$ cat src/rtl/axi4lite_pkg.sv
// axi4lite_pkg
// Shared AXI4-Lite definitions used by the read-side and write-side slave
// blocks: the response code type, the response code constants and a helper
// that returns how many low address bits must be zero for an aligned access.
// No ports (package).
package axi4lite_pkg;

  typedef logic [1:0] resp_t;

  localparam resp_t RESP_OKAY   = 2'b00;
  localparam resp_t RESP_SLVERR = 2'b10;
  localparam resp_t RESP_DECERR = 2'b11;

  // Number of byte-offset bits inside one data word (2 for 32-bit, 3 for 64-bit).
  function automatic int addr_lsb_bits(input int data_w);
    return $clog2(data_w / 8);
  endfunction

endpackage

$ cat src/rtl/axi4lite_resp_fifo.sv
// axi4lite_resp_fifo
// Synchronous response FIFO, DEPTH entries of WIDTH bits, with a
// combinational view of the head entry.  A push is accepted while full as
// long as a pop happens in the same cycle.
// Ports:
//   aclk, aresetn         clock, asynchronous active-low reset
//   push, push_data       write strobe and entry
//   pop                   remove head entry (ignored when empty)
//   head_data             oldest entry
//   full, empty           occupancy flags
module axi4lite_resp_fifo
  import axi4lite_pkg::*;
#(
  parameter int WIDTH = 34,
  parameter int DEPTH = 4
) (
  input  logic             aclk,
  input  logic             aresetn,
  input  logic             push,
  input  logic [WIDTH-1:0] push_data,
  input  logic             pop,
  output logic [WIDTH-1:0] head_data,
  output logic             full,
  output logic             empty
);

  localparam int PTR_W = $clog2(DEPTH);

  logic [WIDTH-1:0] mem [DEPTH];
  logic [PTR_W-1:0] wr_ptr;
  logic [PTR_W-1:0] rd_ptr;
  logic [PTR_W:0]   count;
  logic             do_push;
  logic             do_pop;

  assign empty     = (count == '0);
  assign full      = (count == (PTR_W+1)'(DEPTH));
  assign do_pop    = pop & ~empty;
  assign do_push   = push & (~full | do_pop);
  assign head_data = mem[rd_ptr];

  // Pointers wrap naturally because DEPTH is a power of two.
  always_ff @(posedge aclk or negedge aresetn) begin
    if (!aresetn) begin
      wr_ptr <= '0;
      rd_ptr <= '0;
      count  <= '0;
      for (int i = 0; i < DEPTH; i++) mem[i] <= '0;
    end else begin
      if (do_push) begin
        mem[wr_ptr] <= push_data;
        wr_ptr      <= wr_ptr + 1'b1;
      end
      if (do_pop) rd_ptr <= rd_ptr + 1'b1;
      case ({do_push, do_pop})
        2'b10:   count <= count + 1'b1;
        2'b01:   count <= count - 1'b1;
        default: count <= count;
      endcase
    end
  end

endmodule

$ cat src/rtl/axi4lite_read_slave_pipe.sv
// axi4lite_read_slave_pipe
// Pipelined AXI4-Lite read slave.  Each accepted AR beat is classified
// (misaligned -> SLVERR, unmapped -> DECERR, else OKAY) into a one-entry
// request stage.  OKAY entries are forwarded to the backend; error entries
// skip it.  Completed entries queue in a response FIFO whose head drives the
// R channel, so responses come back in acceptance order.
// Optional feature macro: AXI4LITE_RD_PROT_CHECK_EN -- when defined,
// unprivileged reads (arprot[0]=0) are answered with SLVERR.
// Ports:
//   aclk, aresetn                     clock, asynchronous active-low reset
//   arvalid/arready/araddr/arprot     AXI4-Lite read address channel
//   rvalid/rready/rdata/rresp         AXI4-Lite read data channel
//   req_valid/req_ready/req_addr      backend read request
//   rsp_data                          backend data, valid on req handshake
module axi4lite_read_slave_pipe
  import axi4lite_pkg::*;
#(
  parameter int              DATA_W     = 32,
  parameter int              ADDR_W     = 32,
  parameter int              DEPTH      = 4,
  parameter logic [ADDR_W-1:0] ADDR_LIMIT = 'h1000
) (
  input  logic              aclk,
  input  logic              aresetn,
  input  logic              arvalid,
  output logic              arready,
  input  logic [ADDR_W-1:0] araddr,
  input  logic [2:0]        arprot,
  output logic              rvalid,
  input  logic              rready,
  output logic [DATA_W-1:0] rdata,
  output logic [1:0]        rresp,
  output logic              req_valid,
  input  logic              req_ready,
  output logic [ADDR_W-1:0] req_addr,
  input  logic [DATA_W-1:0] rsp_data
);

  localparam int LSB   = addr_lsb_bits(DATA_W);
  localparam int CNT_W = $clog2(DEPTH + 1);
  localparam int ENT_W = DATA_W + 2;

  logic              init_done;
  logic [CNT_W-1:0]  outstanding;
  logic              stage_valid;
  logic [ADDR_W-1:0] stage_addr;
  resp_t             stage_resp;
  resp_t             capture_resp;
  logic              stage_okay;
  logic              fifo_room;
  logic              stage_retire;
  logic              ar_hs;
  logic              r_hs;
  logic              fifo_full;
  logic              fifo_empty;
  logic [ENT_W-1:0]  push_entry;
  logic [ENT_W-1:0]  head_entry;

  // Later assignments override earlier ones, so the last check listed has
  // the highest priority: misalignment, then privilege, then address range.
  always_comb begin
    capture_resp = RESP_OKAY;
    if (araddr >= ADDR_LIMIT) capture_resp = RESP_DECERR;
`ifdef AXI4LITE_RD_PROT_CHECK_EN
    if (!arprot[0]) capture_resp = RESP_SLVERR;
`endif
    if (araddr[LSB-1:0] != '0) capture_resp = RESP_SLVERR;
  end

`ifndef AXI4LITE_RD_PROT_CHECK_EN
  logic unused_prot;
  assign unused_prot = ^arprot;
`endif

  // Outstanding <= DEPTH guarantees room whenever the stage is occupied; the
  // room term only keeps the FIFO safe should that invariant ever break.
  assign fifo_room    = ~fifo_full | r_hs;
  assign stage_okay   = (stage_resp == RESP_OKAY);
  assign stage_retire = stage_valid & fifo_room & (~stage_okay | req_ready);
  assign req_valid    = stage_valid & stage_okay & fifo_room;
  assign req_addr     = stage_addr;

  // init_done holds arready low until the first edge after reset release.
  assign arready = init_done & (outstanding < CNT_W'(DEPTH)) &
                   (~stage_valid | stage_retire);
  assign ar_hs   = arvalid & arready;
  assign r_hs    = rvalid & rready;

  assign push_entry = {(stage_okay ? rsp_data : {DATA_W{1'b0}}), stage_resp};

  assign rvalid = ~fifo_empty;
  assign rdata  = rvalid ? head_entry[ENT_W-1:2] : '0;
  assign rresp  = rvalid ? head_entry[1:0] : RESP_OKAY;

  always_ff @(posedge aclk or negedge aresetn) begin
    if (!aresetn) init_done <= 1'b0;
    else          init_done <= 1'b1;
  end

  // A new capture may overwrite the stage only in the cycle it retires.
  always_ff @(posedge aclk or negedge aresetn) begin
    if (!aresetn) begin
      stage_valid <= 1'b0;
      stage_addr  <= '0;
      stage_resp  <= RESP_OKAY;
    end else if (ar_hs) begin
      stage_valid <= 1'b1;
      stage_addr  <= araddr;
      stage_resp  <= capture_resp;
    end else if (stage_retire) begin
      stage_valid <= 1'b0;
    end
  end

  always_ff @(posedge aclk or negedge aresetn) begin
    if (!aresetn) begin
      outstanding <= '0;
    end else begin
      case ({ar_hs, r_hs})
        2'b10:   outstanding <= outstanding + 1'b1;
        2'b01:   outstanding <= outstanding - 1'b1;
        default: outstanding <= outstanding;
      endcase
    end
  end

  axi4lite_resp_fifo #(
    .WIDTH (ENT_W),
    .DEPTH (DEPTH)
  ) u_resp_fifo (
    .aclk      (aclk),
    .aresetn   (aresetn),
    .push      (stage_retire),
    .push_data (push_entry),
    .pop       (r_hs),
    .head_data (head_entry),
    .full      (fifo_full),
    .empty     (fifo_empty)
  );

endmodule
$ cat config.mk
export PLATFORM = ihp-sg13g2
export DESIGN_NAME = axi4lite_read_slave_pipe
export DESIGN_NICKNAME = d
export VERILOG_FILES = /design/src/rtl/axi4lite_pkg.sv /design/src/rtl/axi4lite_resp_fifo.sv /design/src/rtl/axi4lite_read_slave_pipe.sv
export SDC_FILE = /design/constraint.sdc
export NUM_CORES = 1
export LEC_CHECK = 0
export BUFFER_PORTS_ARGS = -buffer_cell sg13g2_buf_4
export CORE_ASPECT_RATIO = 2
export CORE_MARGIN = 20
export CORE_UTILIZATION = 35
export DETAILED_ROUTE_END_ITERATION = 10
export PLACE_DENSITY = 0.59
export SLEW_MARGIN = 10
export SYNTH_ARGS = -nofsm -noshare
export SYNTH_HDL_FRONTEND = slang
export SYNTH_SLANG_ARGS = --single-unit
$ cat constraint.sdc
create_clock -name aclk -period 1.5 [get_ports aclk]
set_input_delay 0.3 -clock aclk [delete_from_list [all_inputs] [get_ports aclk]]
set_output_delay 0.3 -clock aclk [all_outputs]
set_load 0.1 [all_outputs]
## Yosys cells after proc, flatten, opt, wreduce, memory -nomap -nowiden

Cells that the tools add are included.

| storage, ports and cells | value |
|---|---|
| register bits | 182 |
| latch bits | 0 |
| bits in writable memories | 0 |
| memory bits (read-only) | 0 |
| input bits | 72 |
| output and inout bits | 69 |
| word-level logic and storage cells | 70 |
| memories | 0 |

| cells by class | value |
|---|---|
| add/sub/neg operators | 6 |
| $mul | 0 |
| divide/modulo/power cells | 0 |
| magnitude comparators | 5 |
| eq/ne operators | 5 |
| shift operators | 0 |
| multiplexer cells | 15 |
| bitwise logic cells | 20 |
| reductions and logical operators | 7 |

Operators by type and width:

| operator | count |
|---|---|
| bitwise mux 136 bit | 1 |
| two-way mux 34 bit | 3 |
| binary-select mux 34 bit (select 2 bit) | 1 |
| demux 34 bit (select 2 bit) | 1 |
| two-way mux 32 bit | 2 |
| >= comparator 32 x 13 -> 1 bit (second input constant) | 1 |
| one-hot mux 3 bit (2 select lines) | 2 |
| AND 1 bit | 10 |
| nonzero test 2 bit | 4 |
| adder 3 x 1 -> 3 bit (second input constant) | 2 |
| >= comparator 3 bit (second input constant) | 2 |
| two-way mux 2 bit | 3 |
| NOT 2 -> 3 bit | 2 |
| subtractor 3 x 1 -> 3 bit (second input constant) | 2 |
| adder 2 x 1 -> 2 bit (second input constant) | 2 |
| == test 2 x 1 -> 1 bit (second input constant) | 2 |
| == test 2 bit (second input constant) | 2 |
| NOT 1 bit | 4 |
| OR 1 bit | 4 |
| == test 3 bit (second input constant) | 1 |
| logical NOT 3 bit | 1 |
| less-than comparator 3 x 1 -> 1 bit (second input constant) | 1 |
| less-than comparator 3 bit (second input constant) | 1 |
| logical NOT 2 bit | 1 |
| other kinds (2) | 3 |

## Logic depth before layout (Yosys ltp)

Gate-level depths: netlist of the first run.

| depth | value |
|---|---|
| depth after elaboration | 11 |
| depth in mapped cells | 11 |
| mapped depth without buffers | 5 |

## By module

A second synthesis of the first run with hierarchy kept.

| unflattened totals | value |
|---|---|
| cell total of the unflattened synthesis | 575 |
| area total of the unflattened synthesis | 15630.9 sq um |

Modules (own cells, without submodules):

| module | times used | cells each | area each (sq um) | sequential area each (sq um) |
|---|---|---|---|---|
| axi4lite_resp_fifo | 1 | 380 | 11962.3 | 7005.4 |
| axi4lite_read_slave_pipe | 1 | 195 | 3668.6 | 1910.6 |

## Worst setup path before layout of the first run

OpenSTA, ideal clock, no wires.

| timing | value |
|---|---|
| kind | register to output |
| start | register u_resp_fifo.rd_ptr[0] |
| end | output port rdata[23] |
| data arrival time | 1.416 ns |
| required time | 1.200 ns |
| path slack | -0.216 ns |
| stages on the path, launching flop included | 5 |
| buffers on the path | 2 |
| cell sequence | dfrbpq_1 > buf_2 > buf_2 > mux4_1 > nor2b_1 |

| between the ends | value |
|---|---|
| word-level cells in the longest chain between the ends | 5 |

RTL lines:

| what | RTL line | text |
|---|---|---|
| from (decl) | axi4lite_resp_fifo.sv:31 | `logic [PTR_W-1:0] rd_ptr;` |
| from (signal assigned) | axi4lite_resp_fifo.sv:54 | `if (do_pop) rd_ptr <= rd_ptr + 1'b1;` |
| NOT 2 -> 3 bit (implied by the code) | axi4lite_resp_fifo.sv:40 | `assign head_data = mem[rd_ptr];` |
| binary-select mux 34 bit (select 2 bit) | axi4lite_resp_fifo.sv:40 |  |
| two-way mux 34 bit (implied by the code) (2 in a row) | axi4lite_resp_fifo.sv:40 |  |
| two-way mux 32 bit | axi4lite_read_slave_pipe.sv:92 | `assign rdata = rvalid ? head_entry[ENT_W-1:2] : '0;` |
| to (decl) | axi4lite_read_slave_pipe.sv:31 | `output logic [DATA_W-1:0] rdata,` |

Every way passes these cells. The select of a mux whose other input is x is not followed.

## Final worst setup path of the first run

| timing | value |
|---|---|
| start | register u_resp_fifo.rd_ptr[0] |
| end | output port rdata[8] |

Same word-level chain as after synthesis.

==> flow_metrics.env, run 1 <==
export IMPL_outcome="complete, but fails checks"
export IMPL_violations="max-fanout violations"
export IMPL_ys_warn_count=1
export IMPL_synth_xor_area_share_pct=0.867
export IMPL_critPathRequiredTime_ns=1.20
export IMPL_powerDensity_nw_per_um2=1170
export IMPL_clkTransAtPathRegs_ns=0.02
export IMPL_critPathArrivalTime_ns=1.17
export IMPL_clk_latency_ns=0.29
export IMPL_ant_nets=0
export IMPL_area_growth_pct=36.7
export IMPL_syn_area_sq_um=15100
export IMPL_cts_tree="done"
export IMPL_grt_pass1_wl_um=46100
export IMPL_coreArea_sq_um=42100
export IMPL_ctsRootBufferMaster="buf_16"
export IMPL_clk_path_buf_depth=3
export IMPL_whs_ns=0.202
export IMPL_synthFlopType="dfrbpq_1"
export IMPL_antenna_found_initial=0
export IMPL_tightest_slew_ns=0.238
export IMPL_htreeDepth=5
export IMPL_grt_usage_pct=6.64
export IMPL_mostFrequentLayoutCells="180 x dfrbpq_1, 162 x nand2_1, 129 x o21ai_1"
export IMPL_layout_drive_gt1_share_pct=29.7
export IMPL_synthTopCellsByArea="dfrbpq_1 59%, mux4_1 8.6%, nand2_1 7.8%"
export IMPL_grt_overflow=0
export IMPL_numClockSinks=182
export IMPL_worst_r2r_cell_count=8
export IMPL_seq_area_frac_synth_pct=59.2
export IMPL_ir_worst_vdd_mv=12.4
export IMPL_wl_um=30500
export IMPL_layout_commonest_cell="dfrbpq_1"
export IMPL_taps=0
export IMPL_io_pins=141
export IMPL_die_h_um=333
export IMPL_drv_fanout=1
export IMPL_end_kind="output port"
export IMPL_drtIter0Drc=172
export IMPL_grt_max_degree=17
export IMPL_routed_via_density=6.05
export IMPL_final_area_sq_um=20600
export IMPL_start_util_pct=35.8
export IMPL_syn_inst=700
export IMPL_synth_top_area_cell="dfrbpq_1"
export IMPL_drtPass1Iterations=4
export IMPL_setup_viol=0
export IMPL_worstHoldPathCells=2
export IMPL_die_w_um=187
export IMPL_min_period_ns=1.47
export IMPL_fin_crit_sh_pct=97.9
export IMPL_cts_inserted_buffers=49
export IMPL_grt_setup_unrepaired="true"
export IMPL_slew_viol_final=0
export IMPL_leakagePower_nw=1530
export IMPL_wl_per_cell_um=31.2
export IMPL_path_class="reg -> out"
export IMPL_drv_cap=0
export IMPL_drc=0
export IMPL_synthesis_nets=772
export IMPL_ys_types=28
export IMPL_relSlewSlack_pct=90.5
export IMPL_gp_congestion=0.550
export IMPL_hpwl_um=23800
export IMPL_hold_violations=0
export IMPL_fin_util_pct=49.0
export IMPL_synth_compound_area_share_pct=8.46
export IMPL_ys_ff_latch=182
export IMPL_rows=76
export IMPL_yosys_area_share_simple_pct=12.0
export IMPL_synth_comb_area_leader="multiplexers"
export IMPL_place_area_sq_um=17600
export IMPL_p_total_w=0.0241
export IMPL_fill_cells=2355
export IMPL_grt_pass1_vias=6346
export IMPL_synthMuxAreaShare_pct=13.9
export IMPL_fin_setup_tns_ns=0
export IMPL_dr_total_vias=5902
export IMPL_start_kind="flop"
export IMPL_maxClockFrequency_mhz=681
export IMPL_syn_area_per_cell_sq_um=21.5
export IMPL_fin_nets=1040
export IMPL_fin_skew_ns=0.00962
export IMPL_hp_class="in -> reg"
export IMPL_numPortBuffers=137
export IMPL_synth_top_area_share_pct=59.2
export IMPL_cp_max_fo=4
export IMPL_dieArea_sq_um=62300
export IMPL_antenna_diode_count=0
## routing by layer
layer	wire length [um]	track usage (%)	share of wire (%)	vias up
Metal1	-	-	-	3155
Metal2	17700	17.7	58	2695
Metal3	12400	9.61	41	50
Metal4	360	0	1.2	2
Metal5	13	0	0.043	-
## per-stage QoR
step           setup WS [ns]  std cells
2_1_floorplan        -0.0429        700
3_3_place_gp          0.0638        908
3_5_place_dp          0.0248        909
4_1_cts              -0.0310        970
5_1_grt              -0.0675        976
6_report              0.0318        976
## worst max-delay path: stages, from the launching register on
cell	delay, ns
dfrbpq_2	0.21
buf_8	0.11
buf_8	0.08
mux4_1	0.23
nor2b_2	0.14
buf_8	0.11
## sequential cells by signal, indices dropped and copies added (netlist names)
register / cells
u_resp_fifo.mem: 136
stage_valid: 1
stage_resp: 2
req_addr: 32
u_resp_fifo.wr_ptr: 2
u_resp_fifo.rd_ptr: 2
init_done: 1
u_resp_fifo.count: 3
outstanding: 3
## cell type report
| type | instances | area, sq um | area share (%) |
|---|---|---|---|
| Tie cell | 1 | 7.26 | 0.0352 |
| Clock inverter | 10 | 54.4 | 0.264 |
| Multi-Input combinational cell | 455 | 5440 | 26.4 |
| Clock buffer | 49 | 2220 | 10.8 |
| Sequential cell | 182 | 8920 | 43.3 |
| Inverter | 6 | 32.7 | 0.159 |
| Timing Repair Buffer | 273 | 3930 | 19.1 |
## repair_timing
item                                    in CTS  in global routing
setup buffers                                2                  6
endpoints found under the setup margin      35                 33
endpoints found under the hold margin        0                  0
pin swaps                                    1                  1
gates resized for setup                     64                 10
hold buffers                                 0                  0
## worst paths after layout
path / from / endpoint / slack (ns)
max: u_resp_fifo.rd_ptr[0]$_DFFE_PN0P_ / rdata[8] / 0.03
min: araddr[4] / req_addr[4]$_DFFE_PN0P_ / 0.20
max reg2reg: stage_resp[0]$_DFFE_PN0P_ / req_addr[2]$_DFFE_PN0P_ / 0.11
min reg2reg: u_resp_fifo.mem[38]$_DFFE_PN0P_ / u_resp_fifo.mem[38]$_DFFE_PN0P_ / 0.28
max in group asynchronous: aresetn / u_resp_fifo.mem[3]$_DFFE_PN0P_ / 0.80
min in group asynchronous: aresetn / u_resp_fifo.count[0]$_DFFE_PN0P_ / 0.32
## report_power, final
group | total, W | internal (W) | switching, W
clock | 0.00657 | 0.00475 | 0.00182
combinational | 0.00807 | 0.00371 | 0.00436
sequential | 0.00944 | 0.00885 | 0.000589
## synth_stat cells, types with 2 or more instances
cell and count:
mux2_1 44, nand3b_1 3, and2_1 3, a221oi_1 2
inv_1 6, buf_2 21, xnor2_1 7, dfrbpq_1 182
nor3_1 4, mux4_1 34, nor2b_1 35, buf_16 3
buf_1 14, buf_8 13, nand3_1 5, nor4_1 5
nand2b_1 4, nor2_1 7, buf_4 5, a21o_1 3
nand2_1 162, xor2_1 2, o21ai_1 129, a21oi_1 3
## logic make-up after synthesis
kind of cell    count (synthesis)
simple gates                  230
buf+inv                        62
other cells                     1
xor+xnor                        9
flops                         182
mux                            78
compound gates                138
(Power assumes the default switching activity.)
==> run 2, diff against run 1 <==
- CELL_PAD_IN_SITES_DETAIL_PLACEMENT: unset -> 0
- CELL_PAD_IN_SITES_GLOBAL_PLACEMENT: unset -> 1
- PLACE_DENSITY: 0.59 -> 0.68
==> flow_metrics.env, run 2 (synthesized netlist as in run 1, its figures left out) <==
export IMPL_mostFrequentLayoutCells="180 x dfrbpq_1, 162 x nand2_1, 129 x o21ai_1"
export IMPL_die_h_um=333
export IMPL_gp_congestion=0.553
export IMPL_fin_skew_ns=0.00851
export IMPL_place_area_sq_um=17400
export IMPL_metal4WireLength_um=176
export IMPL_outcome="complete, but fails checks"
export IMPL_worstSetupStartpoint="u_resp_fifo.rd_ptr[0]$_DFFE_PN0P_"
export IMPL_drc=0
export IMPL_wl_um=29900
export IMPL_use_metal3_pct=10.4
export IMPL_start_util_pct=35.8
export IMPL_p_total_w=0.0237
export IMPL_coreArea_sq_um=42100
export IMPL_hold_violations=0
export IMPL_cts_inserted_buffers=49
export IMPL_min_period_ns=1.46
export IMPL_drv_fanout=1
export IMPL_clk_path_buf_depth=3
export IMPL_clkTransAtPathRegs_ns=0.02
export IMPL_r2r_start="u_resp_fifo.count[2]$_DFFE_PN0P_"
export IMPL_cts_tree="done"
export IMPL_dieArea_sq_um=62300
export IMPL_antenna_found_initial=0
export IMPL_slew_viol_final=0
export IMPL_antenna_diode_count=0
export IMPL_grt_pass1_wl_um=45700
export IMPL_relSlewSlack_pct=89.9
export IMPL_end_kind="output port"
export IMPL_use_metal2_pct=16.2
export IMPL_endpoint="rdata[10]"
export IMPL_taps=0
export IMPL_layout_drive_gt1_share_pct=29.3
export IMPL_grt_overflow=0
export IMPL_fin_nets=1026
export IMPL_worst_r2r_cell_count=7
export IMPL_path_depth=4
export IMPL_largest_reg_flops=136
export IMPL_ir_worst_vdd_mv=90.6
export IMPL_use_metal4_pct=0.0910
export IMPL_layout_commonest_cell="dfrbpq_1"
export IMPL_die_w_um=187
export IMPL_fin_crit_sh_pct=97.2
export IMPL_grt_max_degree=17
export IMPL_regToRegEndpoint="u_resp_fifo.mem[73]$_DFFE_PN0P_"
export IMPL_ant_nets=0
export IMPL_dr_total_vias=5942
export IMPL_drv_cap=0
export IMPL_final_area_sq_um=20200
export IMPL_drtIter0Drc=153
export IMPL_powerDensity_nw_per_um2=1170
export IMPL_hp_class="in -> reg"
export IMPL_fin_util_pct=48.0
export IMPL_numClockSinks=182
export IMPL_cp_top_family="buffers and inverters"
export IMPL_area_growth_pct=33.9
export IMPL_clk_latency_ns=0.29
export IMPL_grt_usage_pct=6.54
export IMPL_crit_top_cell="buf_4"
export IMPL_critPathMaxStageDelay_ns=0.26
export IMPL_violations="max-fanout violations"
export IMPL_wl_metal2_um=16600
export IMPL_htreeDepth=5
export IMPL_ctsRootBufferMaster="buf_16"
export IMPL_cp_max_fo=8
export IMPL_drtPass1Iterations=4
export IMPL_whs_ns=0.205
export IMPL_io_pins=141
export IMPL_maxClockFrequency_mhz=686
export IMPL_hpwl_um=22800
export IMPL_grt_setup_unrepaired="true"
export IMPL_critPathArrivalTime_ns=1.16
export IMPL_slowest_stage="mux4_1"
export IMPL_tightest_slew_ns=0.254
export IMPL_reg2reg_slack_ns=0.07
export IMPL_grt_pass1_vias=6488
export IMPL_setup_viol=0
export IMPL_numPortBuffers=137
export IMPL_crit_chain="buf_4 -> mux4_1 -> nor2b_2 -> buf_4"
export IMPL_critPathRequiredTime_ns=1.20
export IMPL_path_class="reg -> out"
export IMPL_regMostFlops="u_resp_fifo.mem"
export IMPL_rows=76
export IMPL_leakagePower_nw=1530
export IMPL_routed_via_density=6.18
export IMPL_wl_per_cell_um=31.1
export IMPL_critPathBufInv=2
export IMPL_start_kind="flop"
export IMPL_top_usage_layer="Metal2"
export IMPL_wl_metal3_um=13100
==> run 2: per-layer routing <==
layer,vias up,part of all wire (%)
Metal1,3121,-
Metal2,2787,56
Metal3,34,44
Metal5,-,0
Metal4,0,0.59
==> run 2: worst min path at each step <==
stage                               startpoint                              end  slack [ns]  cells after the start
6_report                            araddr[11]         req_addr[11]$_DFFE_PN0P_        0.21                      2
5_1_grt                             araddr[27]         req_addr[27]$_DFFE_PN0P_        0.17                      2
4_1_cts                              araddr[3]          req_addr[3]$_DFFE_PN0P_        0.17                      2
3_5_place_dp   u_resp_fifo.mem[52]$_DFFE_PN0P_  u_resp_fifo.mem[52]$_DFFE_PN0P_        0.28                      2
3_3_place_gp   u_resp_fifo.mem[85]$_DFFE_PN0P_  u_resp_fifo.mem[85]$_DFFE_PN0P_        0.27                      2
2_1_floorplan  u_resp_fifo.mem[70]$_DFFE_PN0P_  u_resp_fifo.mem[70]$_DFFE_PN0P_        0.26                      2
==> run 2: what timing repair did <==
action                     in CTS  in global routing
pin swaps                       1                  1
resized for setup              38                 22
hold buffers                    0                  0
setup buffers                   3                  3
setup endpoints to repair      38                 57
==> run 2: through the flow <==
stage          setup TNS (ns)  setup WS, ns  cells
3_3_place_gp            -3.57        -0.128    896
5_1_grt                -0.623       -0.0408    962
4_1_cts                     0       0.00165    959
6_report                    0        0.0423    962
3_5_place_dp            -3.83        -0.115    897
2_1_floorplan         -0.0429       -0.0429    700
==> run 2: report_power, final <==
part | internal (W) | total, W | switching [W]
Sequential | 0.00885 | 0.00943 | 0.000583
Clock | 0.00475 | 0.00659 | 0.00184
Combinational | 0.00339 | 0.00766 | 0.00427
==> run 2: final cells by class <==
| type | count | area, sq um |
|---|---|---|
| Clock inverter | 10 | 54.4 |
| Timing Repair Buffer | 259 | 3510 |
| Fill cell | 2402 | 21900 |
| Clock buffer | 49 | 2220 |
| Inverter | 6 | 32.7 |
| Multi-Input combinational cell | 455 | 5430 |
| Sequential cell | 182 | 8920 |
| Tie cell | 1 | 7.26 |
==> run 3, diff against run 2 <==
- BUFFER_PORTS_ARGS: -buffer_cell sg13g2_buf_4 -> unset
- DONT_BUFFER_PORTS: unset -> 1
- PLACE_DENSITY: 0.68 -> 0.63
==> flow_metrics.env, run 3 (synthesized netlist as in run 1, its figures left out) <==
export IMPL_clk_path_buf_depth=3
export IMPL_placedCellCount=769
export IMPL_taps=0
export IMPL_cts_hold_buf=0
export IMPL_layout_commonest_cell="dfrbpq_1"
export IMPL_grt_usage_pct=6.41
export IMPL_wl_um=29300
export IMPL_relSlewSlack_pct=81.6
export IMPL_grt_pass1_vias=5982
export IMPL_coreArea_sq_um=42100
export IMPL_drtPass1Iterations=4
export IMPL_dr_total_vias=5613
export IMPL_htreeDepth=5
export IMPL_slew_viol_final=0
export IMPL_ctsRootBufferMaster="buf_16"
export IMPL_cts_tree="done"
export IMPL_outcome="complete, but fails checks"
export IMPL_wl_per_cell_um=34.9
export IMPL_clkTransAtPathRegs_ns=0.02
export IMPL_numPortBuffers=0
export IMPL_multiInputGateArea_sq_um=5440
export IMPL_area_growth_pct=23.7
export IMPL_drv_cap=0
export IMPL_fin_crit_sh_pct=97.7
export IMPL_regMostFlops="u_resp_fifo.mem"
export IMPL_layout_drive_gt1_share_pct=20.8
export IMPL_routed_via_density=6.68
export IMPL_fin_skew_ns=0.00550
export IMPL_place_area_sq_um=16000
export IMPL_critPathBufInv=3
export IMPL_fill_cells=2387
export IMPL_fin_util_pct=44.3
export IMPL_place_ws_ns=-0.0209
export IMPL_dieArea_sq_um=62300
export IMPL_start_kind="flop"
export IMPL_slowest_stage="mux4_1"
export IMPL_critPathMaxStageDelay_ns=0.25
export IMPL_setup_ws_ns=0.0343
export IMPL_antenna_diode_count=0
export IMPL_die_w_um=187
export IMPL_drc=0
export IMPL_wl_metal3_um=12700
export IMPL_cp_max_fo=4
export IMPL_io_pins=141
export IMPL_numClockSinks=182
export IMPL_register_area_sq_um=8920
export IMPL_leakagePower_nw=1630
export IMPL_maxClockFrequency_mhz=682
export IMPL_start_util_pct=35.8
export IMPL_grt_overflow=0
export IMPL_cp_top_family="buffers and inverters"
export IMPL_end_kind="output port"
export IMPL_largest_reg_flops=136
export IMPL_ir_worst_vdd_mv=16.9
export IMPL_hpwl_um=21600
export IMPL_ant_nets=0
export IMPL_wl_metal2_um=16300
export IMPL_min_period_ns=1.47
export IMPL_violations="max-fanout violations"
export IMPL_clk_latency_ns=0.29
export IMPL_powerDensity_nw_per_um2=1240
export IMPL_setup_viol=0
export IMPL_grt_max_degree=183
export IMPL_crit_chain="buf_16 -> buf_16 -> mux4_1 -> nor2b_2 -> buf_8"
export IMPL_cts_inserted_buffers=49
export IMPL_hp_class="in -> async"
export IMPL_grt_pass1_wl_um=44600
export IMPL_final_area_sq_um=18600
export IMPL_grt_setup_unrepaired="true"
export IMPL_antenna_found_initial=0
export IMPL_fin_nets=904
export IMPL_path_class="reg -> out"
export IMPL_critPathArrivalTime_ns=1.17
export IMPL_die_h_um=333
export IMPL_gp_congestion=0.594
export IMPL_mostFrequentLayoutCells="181 x dfrbpq_1, 162 x nand2_1, 129 x o21ai_1"
export IMPL_crit_top_cell="buf_16"
export IMPL_stdcell_count=840
export IMPL_drtIter0Drc=250
export IMPL_rows=76
export IMPL_metal4WireLength_um=304
export IMPL_tightest_slew_ns=0.461
export IMPL_critPathRequiredTime_ns=1.20
export IMPL_drv_fanout=1
export IMPL_hold_violations=0
==> run 3: cell count changes in the layout (fill, tap and decap cells not counted) <==
cell	change
buf_4	-105
buf_1	-14
buf_2	-12
buf_8	+10
nor2b_1	-2
nor2b_2	+2
buf_16	-1
dfrbpq_1	+1
dfrbpq_2	-1
==> run 3: final cells by class <==
type | instances | share of cell area, %
Inverter | 6 | 0.175
Timing Repair Buffer | 137 | 10.6
Clock inverter | 10 | 0.292
Sequential cell | 182 | 47.8
Clock buffer | 49 | 11.9
Tie cell | 1 | 0.0389
Multi-Input combinational cell | 455 | 29.2
==> run 3: timing repair <==
item	4_1_cts	5_1_grt
setup buffers	8	4
pin swaps	0	4
gates resized for setup	24	17
setup endpoints to repair	31	116
==> run 3: worst paths after layout <==
kind | from | end | slack, ns | cells after the start
worst max-delay path | u_resp_fifo.rd_ptr[0]$_DFFE_PN0P_ | rdata[26] | 0.03 | 5
worst min-delay path | aresetn | u_resp_fifo.mem[125]$_DFFE_PN0P_ | 0.14 | 0
worst max register to register | u_resp_fifo.count[1]$_DFFE_PN0P_ | u_resp_fifo.mem[56]$_DFFE_PN0P_ | 0.11 | 8
worst min register to register | u_resp_fifo.mem[8]$_DFFE_PN0P_ | u_resp_fifo.mem[8]$_DFFE_PN0P_ | 0.28 | 2
max in group asynchronous | aresetn | u_resp_fifo.mem[107]$_DFFE_PN0P_ | 1.21 | 0
min in group aclk | araddr[26] | req_addr[26]$_DFFE_PN0P_ | 0.14 | 1
==> run 3: power by group <==
| part | internal, W | switching (W) |
|---|---|---|
| clock network | 0.00475 | 0.00179 |
| registers | 0.00885 | 0.00213 |
| logic | 0.00298 | 0.00268 |
| total | 0.0166 | 0.00661 |
==> run 3: layer usage <==
layer	GRT usage, %	part of all wire (%)	vias to the layer above
Metal5	0	0	-
Metal4	0	1.0	0
Metal3	10.0	43	68
Metal2	16.2	56	2666
Metal1	-	-	2879
==> run 3: per-stage QoR <==
step | TNS, ns | hold slack (ns) | power (W)
finish | 0 | 0.142 | 0.0232
global route | -0.413 | 0.106 | 0.0239
CTS | -0.0265 | 0.107 | 0.0233
detailed placement | -0.0736 | 0.275 | 0.0164
global placement | 0 | 0.271 | 0.0162
floorplan | -0.0429 | 0.262 | 0.0148
